[src/rtl/trojan_chk_pkg.sv]
// Shared types and default widths for the trojan-benchmark response checker.
package trojan_chk_pkg;

    localparam int N_W_DEF   = 4;
    localparam int CNT_W_DEF = 8;

    typedef logic [N_W_DEF-1:0] pattern_t;

    typedef enum logic [1:0] {
        IDLE = 2'd0,
        RUN  = 2'd1,
        DONE = 2'd2
    } chk_state_t;

endpackage

[src/rtl/resp_golden_table.sv]
// Golden truth table: one expected output bit per input pattern.
// Synchronous write, asynchronous read, synchronous active-low clear.
module resp_golden_table
    import trojan_chk_pkg::*;
#(
    parameter int N_W = N_W_DEF
) (
    input  logic           CK_i,
    input  logic           reset_i,
    input  logic           we_i,
    input  logic [N_W-1:0] waddr_i,
    input  logic           wdata_i,
    input  logic [N_W-1:0] raddr_i,
    output logic           rdata_o
);

    logic [2**N_W-1:0] mem_q;

    always_ff @(posedge CK_i) begin
        if (!reset_i) begin
            mem_q <= '0;
        end else if (we_i) begin
            mem_q[waddr_i] <= wdata_i;
        end
    end

    assign rdata_o = mem_q[raddr_i];

endmodule

[config.mk]
export PLATFORM = ihp-sg13g2
export DESIGN_NAME = resp_golden_table
export DESIGN_NICKNAME = d
export VERILOG_FILES = /design/src/rtl/trojan_chk_pkg.sv /design/src/rtl/resp_golden_table.sv
export SDC_FILE = /design/constraint.sdc
export NUM_CORES = 1
export LEC_CHECK = 0
export ABC_AREA = 1
export ABC_CLOCK_PERIOD_IN_PS = 900
export BUFFER_PORTS_ARGS = -buffer_cell sg13g2_buf_2
export CAP_MARGIN = 10
export CORE_AREA = 18 18 81 84
export CTS_BUF_LIST = sg13g2_buf_2 sg13g2_buf_4 sg13g2_buf_8
export DETAILED_ROUTE_END_ITERATION = 8
export DIE_AREA = 0 0 99 102
export PLACE_DENSITY_LB_ADDON = 0.1
export SLEW_MARGIN = 20
export SYNTH_ARGS = -nofsm -noshare
export SYNTH_HDL_FRONTEND = slang
export SYNTH_SLANG_ARGS = --single-unit
[constraint.sdc]
create_clock -name CK_i -period 0.9 [get_ports CK_i]
set_input_delay 0.045 -clock CK_i [delete_from_list [all_inputs] [get_ports CK_i]]
set_output_delay 0.045 -clock CK_i [all_outputs]
set_load 0.02 [all_outputs]
* Word-level counts from Yosys, hierarchy flattened
Cells that the tools add are included.
** Cells by class
- $add $sub $neg :: 0
- Multiply operators :: 0
- Divide/modulo/power cells :: 0
- $lt $le $gt $ge :: 3
- Eq/ne operators :: 0
- Shift-type cells :: 0
- Muxes and demuxes :: 5
- Bitwise logic cells :: 0
- Reductions and logical operators :: 1
** Operators with widths (count)
- $bwmux 16 :: 1
- $lt 4x5->1 const B :: 2
- $bmux 1 s4 :: 1
- $demux 1 s4 :: 1
- $ge 4x1->1 const B :: 1
- $mux 1 :: 2
- $logic_and 1x1->1 :: 1
** Storage, ports and cells
- Bits in registers :: 16
- Bits in latches :: 0
- RAM bits :: 0
- Memory bits (read-only) :: 0
- Bits of input ports :: 12
- Output and inout bits :: 1
- Word-level logic and storage cells :: 10
- Memories :: 0

* Logic depth before layout (Yosys ltp)
Gate-level depths: netlist (run 1).
- Depth in word-level cells :: 5
- Mapped depth :: 6
- Gate-level depth less buffers :: 6

* Worst setup path before layout (run 1)
No wires, ideal clock.
- Path kind :: register -> output
- Start :: reg mem_q[6]
- End :: out rdata_o
- Arrival :: 0.516 ns
- Required time :: 0.855 ns
- Setup slack :: 0.339 ns
- Cell stages (with the launch flop) :: 7
- Buffers on the path :: 0
- Cell sequence :: dfrbpq_1 nor2_1 nor2b_1 nand2_1 nand3_1 nand3_1 nand2_1
** On the way
- Longest elaborated chain between the ends :: 2
** RTL lines
- start, declared :: RTL line resp_golden_table.sv:17 : logic [2**N_W-1:0] mem_q;
- start signal, assigned by index :: RTL line resp_golden_table.sv:23 : mem_q[waddr_i] <= wdata_i;
- $bmux 1 s4 :: RTL line resp_golden_table.sv:27 : assign rdata_o = mem_q[raddr_i];
- $mux 1 (implied by the code) :: RTL line resp_golden_table.sv:27
- end, declared :: RTL line resp_golden_table.sv:14 : output logic rdata_o
No other way between the ends. The select of a mux whose other input is x is not followed.

* Worst setup path after layout (run 1)
- Start :: reg mem_q[9]
- End :: out rdata_o
Same word-level chain as after synthesis.

==> impl_metrics.ini, run 1 <==
[timing]
worst_slew_margin_rel_pct = 93.2
worst-slew-pin-transition_ns = 0.171
final.hold.worst_slack_ns = 0.0598
report.final.setup_viol = 0
finalWorstPathRequiredPeriod_ns = 0.868
worst_clock_skew_on_the_final_layout_ns = 0
rsz0062_at_grt = yes
hold_viol_final = 0
number_of_max_fanout_violations_in_the_final_report = 0
layout_worst_path_cycle_share_pct = 96.4
drv_slew = 0
max_freq_mhz = 1150

[clock_tree]
post-cts-setup-buffers = 0
cts_max_level = 2
tritoncts_num_sinks = 16
tritoncts = built
clkLatencyLatePin_ns = 0.18
cts-root-to-sink-buffers = 2
cts.clk_slew.worst_paths_ns = 0.05
cts-root-buf = sg13g2_buf_2
numCtsBuffers = 5

[synthesis]
netlist.top_cell.by_area = sg13g2_dfrbpq_1
area_of_the_mapped_netlist_um2 = 1750
sequential_share_of_the_synthesized_area_pct = 44.7
postSynthAreaPerCell_um2 = 13.0
most_numerous_cell_in_the_yosys_netlist = sg13g2_nand2_1
syn-instance-count = 135
synth_common_cells = sg13g2_nand2_1 (26), sg13g2_inv_1 (21), sg13g2_a21oi_1 (16), sg13g2_dfrbpq_1 (16), sg13g2_nand3_1 (16)
synth_top_area_share_pct = 44.7
synth_area_leaders = sg13g2_dfrbpq_1 (45%), sg13g2_nand2_1 (11%), sg13g2_a21oi_1 (8.3%), sg13g2_nand3_1 (8.3%), sg13g2_o21ai_1 (6.7%)
ys_warn_count = 1
synthFlopType = sg13g2_dfrbpq_1
synth-seq-cells = 16
synth_cell_types = 18

[critical_path]
timing.setup.critical_path_class = flip-flop to output pin
timing.critical_path.fanout_max = 2
worst_ep_required_time_ns = 0.85
end_kind = output pin
worst_r2r_path_depth = 2
worst_setup_path_start_kind = flip-flop
arrival_time_reported_for_the_critical_path_endpoint_ns = 0.82

[route]
detailroute.via_count = 861
route.antenna.remaining_nets = 0
drt_pass1_iterations = 4
remaining_drc_errors = 0
detail_route.vias_per_cell = 5.16
detail_route.iter0.violations = 39
wl_mm = 2.92
wire_per_inst_um = 17.5

[die]
rows = 17
i_o_pins = 13
fp.dieH_um = 102
core-area_um2 = 4010
taps = 0
die_width_um = 99
die-area_um2 = 10100
initial_core_util_pct = 43.7

[layout]
largest_register_ff_count = 16
fin_cells = 167
regMostFlops = mem_q
largestRegisters = mem_q (16)
synthToLayoutAreaGrowth_pct = 14.7
finalNetCount = 181
antenna-diode-count = 0
share_of_cells_above_drive_strength_1_pct = 19.2
fin_util_pct = 50.1

[grt]
antenna_found_initial = 0
overflow = 0
grt_pass1_vias = 881
grt_first_pass_wirelength_mm = 4.85
global_route.usage.total_pct = 4.51
pin_count_of_the_biggest_net_entering_global_routing = 9

[power]
cellLeakagePower_nw = 126
vdd.ir_drop.worst_v = 0.0111
pwr_density_cell_nw_per_um2 = 684

[hold_path]
worstHoldPathCells = 3
min_path_type = input port to flip-flop

[run]
drv_cap = 0

[placement]
place.gp.congestion = 0.523
detailedPlacementHpwl_mm = 2.44
place.port_buffers = 12
place_inst = 162

[status]
run_status = finished clean
worst max-delay path, cell delays in order, from the launching register on:
cell and delay (ns):
sg13g2_dfrbpq_1 0.19, sg13g2_inv_2 0.03, sg13g2_o21ai_1 0.10, sg13g2_nand2_1 0.07, sg13g2_nand3_1 0.04, sg13g2_nand3_1 0.06, sg13g2_nand2_1 0.04, sg13g2_buf_2 0.10
logic make-up after synthesis:
group | share of synthesized area (%)
simple gates | 28.7
buf+inv | 11.2
compound gates | 15.0
flops | 44.7
other cells | 0.414
path summary, 6_finish.rpt:
| kind | start | end | slack [ns] |
|---|---|---|---|
| min reg2reg | mem_q[12]$_SDFFE_PN0P_ | mem_q[12]$_SDFFE_PN0P_ | 0.29 |
| max | mem_q[9]$_SDFFE_PN0P_ | rdata_o | 0.03 |
| max reg2reg | mem_q[14]$_SDFFE_PN0P_ | mem_q[14]$_SDFFE_PN0P_ | 0.44 |
| min | reset_i | mem_q[9]$_SDFFE_PN0P_ | 0.06 |
what timing repair did:
item,CTS,global route
hold buffers,0,0
setup endpoints to repair,0,1
gates resized for setup,0,2
stage by stage:
stage	TNS [ns]	instance area [um2]	worst slack (ns)	power (mW)
2_1_floorplan	0	1860	0.339	1.08
3_3_place_gp	0	1960	0.218	1.12
3_5_place_dp	0	1960	0.202	1.13
4_1_cts	0	2010	0.00555	1.39
5_1_grt	-0.0714	2010	-0.0714	1.43
6_report	0	2010	0.0320	1.38
per-layer routing:
layer | wire length, um | vias up | global-route usage (%)
Metal5 | 0 | - | 0
Metal4 | 19 | 0 | 0
Metal3 | 1380 | 8 | 7.66
Metal2 | 1520 | 362 | 10.6
Metal1 | - | 491 | -
area by class of cell:
class | count | area (um2)
Sequential cell | 16 | 786
Fill cell | 262 | 2000
Tie cell | 16 | 116
Clock buffer | 5 | 45.4
Inverter | 27 | 167
Timing Repair Buffer | 15 | 131
Multi-Input combinational cell | 88 | 766
power by group:
part           internal (mW)  switching (mW)
combinational         0.0472          0.0857
clock                  0.110           0.153
sequential             0.977         0.00322
total                   1.13           0.242
layout by cell type (no fill, tap or decap):
cell             Yosys  final
sg13g2_nand2_1      26     26
sg13g2_inv_1        21     20
sg13g2_buf_2         1     17
sg13g2_nand3_1      16     16
sg13g2_a21oi_1      16     16
sg13g2_tiehi         1     16
sg13g2_dfrbpq_1     16     15
sg13g2_o21ai_1      13     13
sg13g2_nor3_1        8      8
sg13g2_inv_2         4      5
sg13g2_nand2_2       4      4
sg13g2_buf_1         1      3
sg13g2_inv_4         2      2
sg13g2_nor2b_2       2      2
sg13g2_nor2_1        1      1
sg13g2_nor2b_1       1      1
sg13g2_nor2_2        1      1
sg13g2_dfrbpq_2      0      1
Note: power is estimated with default switching activity, not from simulation.
==> run 2, diff against run 1 <==
--- a/config.mk
+++ b/config.mk
@@ -9,11 +9,11 @@
 export ABC_CLOCK_PERIOD_IN_PS = 900
 export BUFFER_PORTS_ARGS = -buffer_cell sg13g2_buf_2
 export CAP_MARGIN = 10
-export CORE_AREA = 18 18 81 84
+export CORE_UTILIZATION = 30
 export CTS_BUF_LIST = sg13g2_buf_2 sg13g2_buf_4 sg13g2_buf_8
 export DETAILED_ROUTE_END_ITERATION = 8
-export DIE_AREA = 0 0 99 102
 export PLACE_DENSITY_LB_ADDON = 0.1
+export REMOVE_ABC_BUFFERS = 1
 export SLEW_MARGIN = 20
 export SYNTH_ARGS = -nofsm -noshare
 export SYNTH_HDL_FRONTEND = slang
==> run 2 against run 1 <==
- non-clock buffer count is the same
- utilization is 13 points lower
- flip-flop and latch count unchanged
- largest power group unchanged
==> impl_metrics.ini, run 2 (synthesized netlist as in run 1, its figures left out) <==
[timing]
worst_slew_margin_rel_pct = 92.7
worst-slew-pin-transition_ns = 0.184
number_of_max_fanout_violations_in_the_final_report = 0
setup_ws_ns = 0.0196
finalWorstPathRequiredPeriod_ns = 0.880
layout_worst_path_cycle_share_pct = 97.8
final.hold.worst_slack_ns = 0.0461
max_freq_mhz = 1140
hold_viol_final = 0
rsz0062_at_grt = yes
drv_slew = 0
worst_clock_skew_on_the_final_layout_ns = 0
report.final.setup_viol = 0

[clock_tree]
cts-root-to-sink-buffers = 2
cts_hold_buffers = 0
cts.clk_slew.worst_paths_ns = 0.04
cts-root-buf = sg13g2_buf_4
tritoncts = built
clkLatencyLatePin_ns = 0.18
cts_max_level = 2
numCtsBuffers = 5
tritoncts_num_sinks = 16

[layout]
most_common_library_cell_in_the_layout_ignoring_fill_and_taps = sg13g2_nand2_1
largestRegisters = mem_q (16)
share_of_cells_above_drive_strength_1_pct = 18.6
finalNetCount = 181
largest_register_ff_count = 16
final.fill_count = 364
multiInputGateArea_um2 = 766
regMostFlops = mem_q
synthToLayoutAreaGrowth_pct = 16.1
antenna-diode-count = 0
most-common-layout-cells = sg13g2_nand2_1 (26), sg13g2_inv_1 (20)
finalInstanceArea_um2 = 2040
regArea_um2 = 784

[die]
fp.dieH_um = 111
initial_core_util_pct = 32.2
rows = 19
die_width_um = 111
i_o_pins = 13
core-area_um2 = 5450
die-area_um2 = 12400
taps = 0

[grt]
grtUsagemetal3_pct = 6.43
global_route.usage.total_pct = 3.95
overflow = 0
grt_util_metal4_pct = 0
top_usage_layer = Metal2
grt_pass1_vias = 889
metal2_usage_pct = 9.76
pin_count_of_the_biggest_net_entering_global_routing = 9
grt_first_pass_wirelength_mm = 5.08
antenna_found_initial = 0

[critical_path]
worst_setup_path_start_kind = flip-flop
worst_ep_required_time_ns = 0.85
end_kind = output pin
timing.setup.critical_path_class = flip-flop to output pin
regToRegSetupSlack_ns = 0.45
timing.critical_path.fanout_max = 2
worst_r2r_path_depth = 2
arrival_time_reported_for_the_critical_path_endpoint_ns = 0.84
crit-reg2reg-launch = mem_q[12]$_SDFFE_PN0P_
critical_path.reg2reg.endpoint = mem_q[12]$_SDFFE_PN0P_

[hold_path]
worstHoldPathCells = 3
min_path_type = input port to flip-flop
min_delay_worst_endpoint = mem_q[8]$_SDFFE_PN0P_
hold_start = reset_i

[placement]
place.gp.congestion = 0.480
detailedPlacementHpwl_mm = 2.58
place.port_buffers = 12
placed_area_um2 = 1960
pre_cts_setup_slack_ns = 0.195

[route]
detail_route.iter0.violations = 48
wl_mm = 3.16
drt_pass1_iterations = 4
remaining_drc_errors = 0
route.antenna.remaining_nets = 0
wire_per_inst_um = 18.9
detail_route.vias_per_cell = 5.22
detailroute.via_count = 871

[status]
run_status = finished clean

[power]
vdd.ir_drop.worst_v = 0.00499
cellLeakagePower_nw = 218
pwr_density_cell_nw_per_um2 = 731

[run]
drv_cap = 0
-- run 2: area by class of cell --
type | count | area share [%]
multi-input cells | 88 | 37.6
inverters | 27 | 8.20
repair buffers | 15 | 6.42
clock buffers | 5 | 3.57
flip-flops and latches | 16 | 38.5
tie cells | 16 | 5.70
-- run 2: what timing repair did --
item,4_1_cts,5_1_grt
setup buffers,0,0
endpoints found under the setup margin,0,1
gates resized for setup,0,1
-- run 2: routing by layer --
metal   part of all wire (%)  up-vias  wire, um
Metal1                     -      496         -
Metal4                   1.8        0        58
Metal5                     0        -         0
Metal2                    54      363      1720
Metal3                    44       12      1380
-- run 2: worst max-delay path, stage by stage, from the launching register on --
cell	delay, ns
sg13g2_dfrbpq_1	0.18
sg13g2_inv_2	0.03
sg13g2_o21ai_1	0.09
sg13g2_nand2_1	0.08
sg13g2_nand3_1	0.05
sg13g2_nand3_1	0.08
sg13g2_nand2_1	0.05
sg13g2_buf_2	0.10
-- run 2: worst max-delay path by stage --
stage,start,to,slack [ns]
global placement,raddr_i[2],rdata_o,0.20
floorplan,mem_q[6]$_SDFFE_PN0P_,rdata_o,0.34
detailed placement,waddr_i[1],mem_q[11]$_SDFFE_PN0P_,0.19
finish,mem_q[9]$_SDFFE_PN0P_,rdata_o,0.02
CTS,mem_q[9]$_SDFFE_PN0P_,rdata_o,0.003
global route,mem_q[9]$_SDFFE_PN0P_,rdata_o,-0.08
-- run 2: metrics by stage --
stage                     setup TNS [ns]  power (mW)  util [%]  std cells
after global routing             -0.0834        1.55      37.4        167
after global placement                 0        1.13      36.0        162
after floorplan                        0        1.07         -        147
after CTS                              0        1.50      37.3        167
after detailed placement               0        1.13      36.0        162
final                                  0        1.49      37.4        167
-- run 2: where the power goes --
group          switching, mW  internal [mW]
clock network          0.167          0.203
logic                 0.0879         0.0472
registers            0.00287          0.980
==> run 3, diff against run 2 <==
--- a/config.mk
+++ b/config.mk
@@ -6,7 +6,7 @@
 export NUM_CORES = 1
 export LEC_CHECK = 0
 export ABC_AREA = 1
-export ABC_CLOCK_PERIOD_IN_PS = 900
+export ABC_CLOCK_PERIOD_IN_PS = 950
 export BUFFER_PORTS_ARGS = -buffer_cell sg13g2_buf_2
 export CAP_MARGIN = 10
 export CORE_UTILIZATION = 30
==> constraint.sdc (replaced) <==
create_clock -name CK_i -period 0.95 [get_ports CK_i]
set_input_delay 0.0475 -clock CK_i [delete_from_list [all_inputs] [get_ports CK_i]]
set_output_delay 0.0475 -clock CK_i [all_outputs]
set_load 0.02 [all_outputs]
==> run 3 against run 2 <==
- die area did not move
- clock skew did not move
- sequential power fell by 5.2%
- utilization rose by 0.17 points
- non-clock buffer count rose by 1
- hold slack improved by 0.0076 ns
- sequential share of layout area fell by 0.082 points
- design area rose by 0.45%
- combinational power fell by 4%
- final cell count rose by 0.60%
- critical path type unchanged
- critical endpoint unchanged
- highest routed layer unchanged
==> impl_metrics.ini, run 3 (synthesized netlist as in run 1, its figures left out) <==
[layout]
most_common_library_cell_in_the_layout_ignoring_fill_and_taps = sg13g2_nand2_1
finalNetCount = 182
largestRegisters = mem_q (16)
fin_util_pct = 37.5
largest_register_ff_count = 16
synthToLayoutAreaGrowth_pct = 16.7
share_of_cells_above_drive_strength_1_pct = 19.0
most-common-layout-cells = sg13g2_nand2_1 (26), sg13g2_inv_1 (20), sg13g2_nand3_1 (16), sg13g2_a21oi_1 (16), sg13g2_tiehi (16)
antenna-diode-count = 0
regMostFlops = mem_q
final.fill_count = 380

[critical_path]
critical_path.reg2reg.endpoint = mem_q[9]$_SDFFE_PN0P_
timing.critical_path.fanout_max = 2
worst_ep_required_time_ns = 0.90
regToRegSetupSlack_ns = 0.50
timing.setup.critical_path_class = flip-flop to output pin
crit-reg2reg-launch = mem_q[9]$_SDFFE_PN0P_
end_kind = output pin
worst_r2r_path_depth = 3
arrival_time_reported_for_the_critical_path_endpoint_ns = 0.85
worst_setup_path_start_kind = flip-flop

[hold_path]
min_path_type = input port to flip-flop
min_delay_worst_endpoint = mem_q[8]$_SDFFE_PN0P_
worstHoldPathCells = 3
hold_start = reset_i

[die]
fp.dieH_um = 111
die_width_um = 111
initial_core_util_pct = 32.2
i_o_pins = 13
rows = 19
taps = 0
die-area_um2 = 12400
core-area_um2 = 5450

[status]
run_status = finished clean

[timing]
worst_clock_skew_on_the_final_layout_ns = 0
hold_viol_final = 0
layout_worst_path_cycle_share_pct = 94.6
report.final.setup_viol = 0
finalWorstPathRequiredPeriod_ns = 0.899
drv_slew = 0
max_freq_mhz = 1110
worst_slew_margin_rel_pct = 92.6
worst-slew-pin-transition_ns = 0.185
rsz0062_at_grt = yes
number_of_max_fanout_violations_in_the_final_report = 0
final.hold.worst_slack_ns = 0.0537

[route]
wl_mm = 3.20
route.antenna.remaining_nets = 0
detailroute.via_count = 893
detail_route.iter0.violations = 84
drt_pass1_iterations = 4
remaining_drc_errors = 0
detail_route.vias_per_cell = 5.32
wire_per_inst_um = 19.0

[placement]
place.gp.congestion = 0.480
place.port_buffers = 12
detailedPlacementHpwl_mm = 2.62

[clock_tree]
numCtsBuffers = 5
tritoncts = built
clkLatencyLatePin_ns = 0.18
cts_max_level = 2
cts-root-buf = sg13g2_buf_4
cts.clk_slew.worst_paths_ns = 0.04
cts-root-to-sink-buffers = 2
tritoncts_num_sinks = 16
cts_hold_buffers = 0

[grt]
antenna_found_initial = 0
grt_first_pass_wirelength_mm = 5.36
global_route.usage.total_pct = 4.08
pin_count_of_the_biggest_net_entering_global_routing = 9
grt_pass1_vias = 946
overflow = 0

[run]
drv_cap = 0

[power]
vdd.ir_drop.worst_v = 0.0100
pwr_density_cell_nw_per_um2 = 691
cellLeakagePower_nw = 214
[run 3: cell types whose count changed in the layout (fill, tap and decap cells not counted), sizes merged]
cell  before  now
buf       20   21
[run 3: final cells by class]
cell class	instances	area (um2)	share of cell area (%)
multi-input combinational	88	766	37.4
sequential	16	786	38.4
inverter	27	167	8.16
clock buffer	5	72.6	3.55
tie	16	116	5.68
timing repair buffer	16	138	6.74
[run 3: metal layers]
layer	global-route usage [%]	wire length (um)	vias up	share of wire [%]
Metal5	0	0	-	0
Metal4	0	23	0	0.72
Metal3	6.93	1450	8	45
Metal2	9.72	1730	389	54
Metal1	-	-	496	-
[run 3: worst max path at each step]
stage,slack (ns),to,depth (start not counted),from
2_1_floorplan,0.39,rdata_o,6,mem_q[6]$_SDFFE_PN0P_
3_3_place_gp,0.24,rdata_o,8,raddr_i[2]
3_5_place_dp,0.25,rdata_o,8,raddr_i[2]
4_1_cts,0.06,rdata_o,7,mem_q[9]$_SDFFE_PN0P_
5_1_grt,-0.04,rdata_o,7,mem_q[9]$_SDFFE_PN0P_
6_report,0.05,rdata_o,7,mem_q[9]$_SDFFE_PN0P_
[run 3: metrics by stage]
| step | TNS, ns | setup slack [ns] | cell area (um2) | cells | total power [mW] |
|---|---|---|---|---|---|
| after floorplan | 0 | 0.387 | 1830 | 147 | 1.01 |
| after global placement | 0 | 0.243 | 1960 | 162 | 1.07 |
| after detailed placement | 0 | 0.254 | 1960 | 162 | 1.07 |
| after CTS | 0 | 0.0579 | 2030 | 167 | 1.43 |
| after global routing | -0.0381 | -0.0381 | 2040 | 168 | 1.48 |
| final | 0 | 0.0514 | 2040 | 168 | 1.41 |
[run 3: timing repair]
item,in CTS,in global routing
setup endpoints to repair,0,1
setup buffers,0,1
hold endpoints to repair,0,0
resized for setup,0,2
[run 3: worst max-delay path, stage by stage (launching register included)]
cell,delay (ns)
sg13g2_dfrbpq_1,0.18
sg13g2_inv_2,0.03
sg13g2_o21ai_1,0.10
sg13g2_nand2_1,0.08
sg13g2_nand3_1,0.05
sg13g2_nand3_1,0.09
sg13g2_nand2_1,0.04
sg13g2_buf_2,0.10
[run 3: power by group]
group | internal, mW | total [mW] | switching, mW
Combinational | 0.0450 | 0.129 | 0.0843
Clock | 0.193 | 0.353 | 0.160
Sequential | 0.929 | 0.932 | 0.00279
Total | 1.17 | 1.41 | 0.247
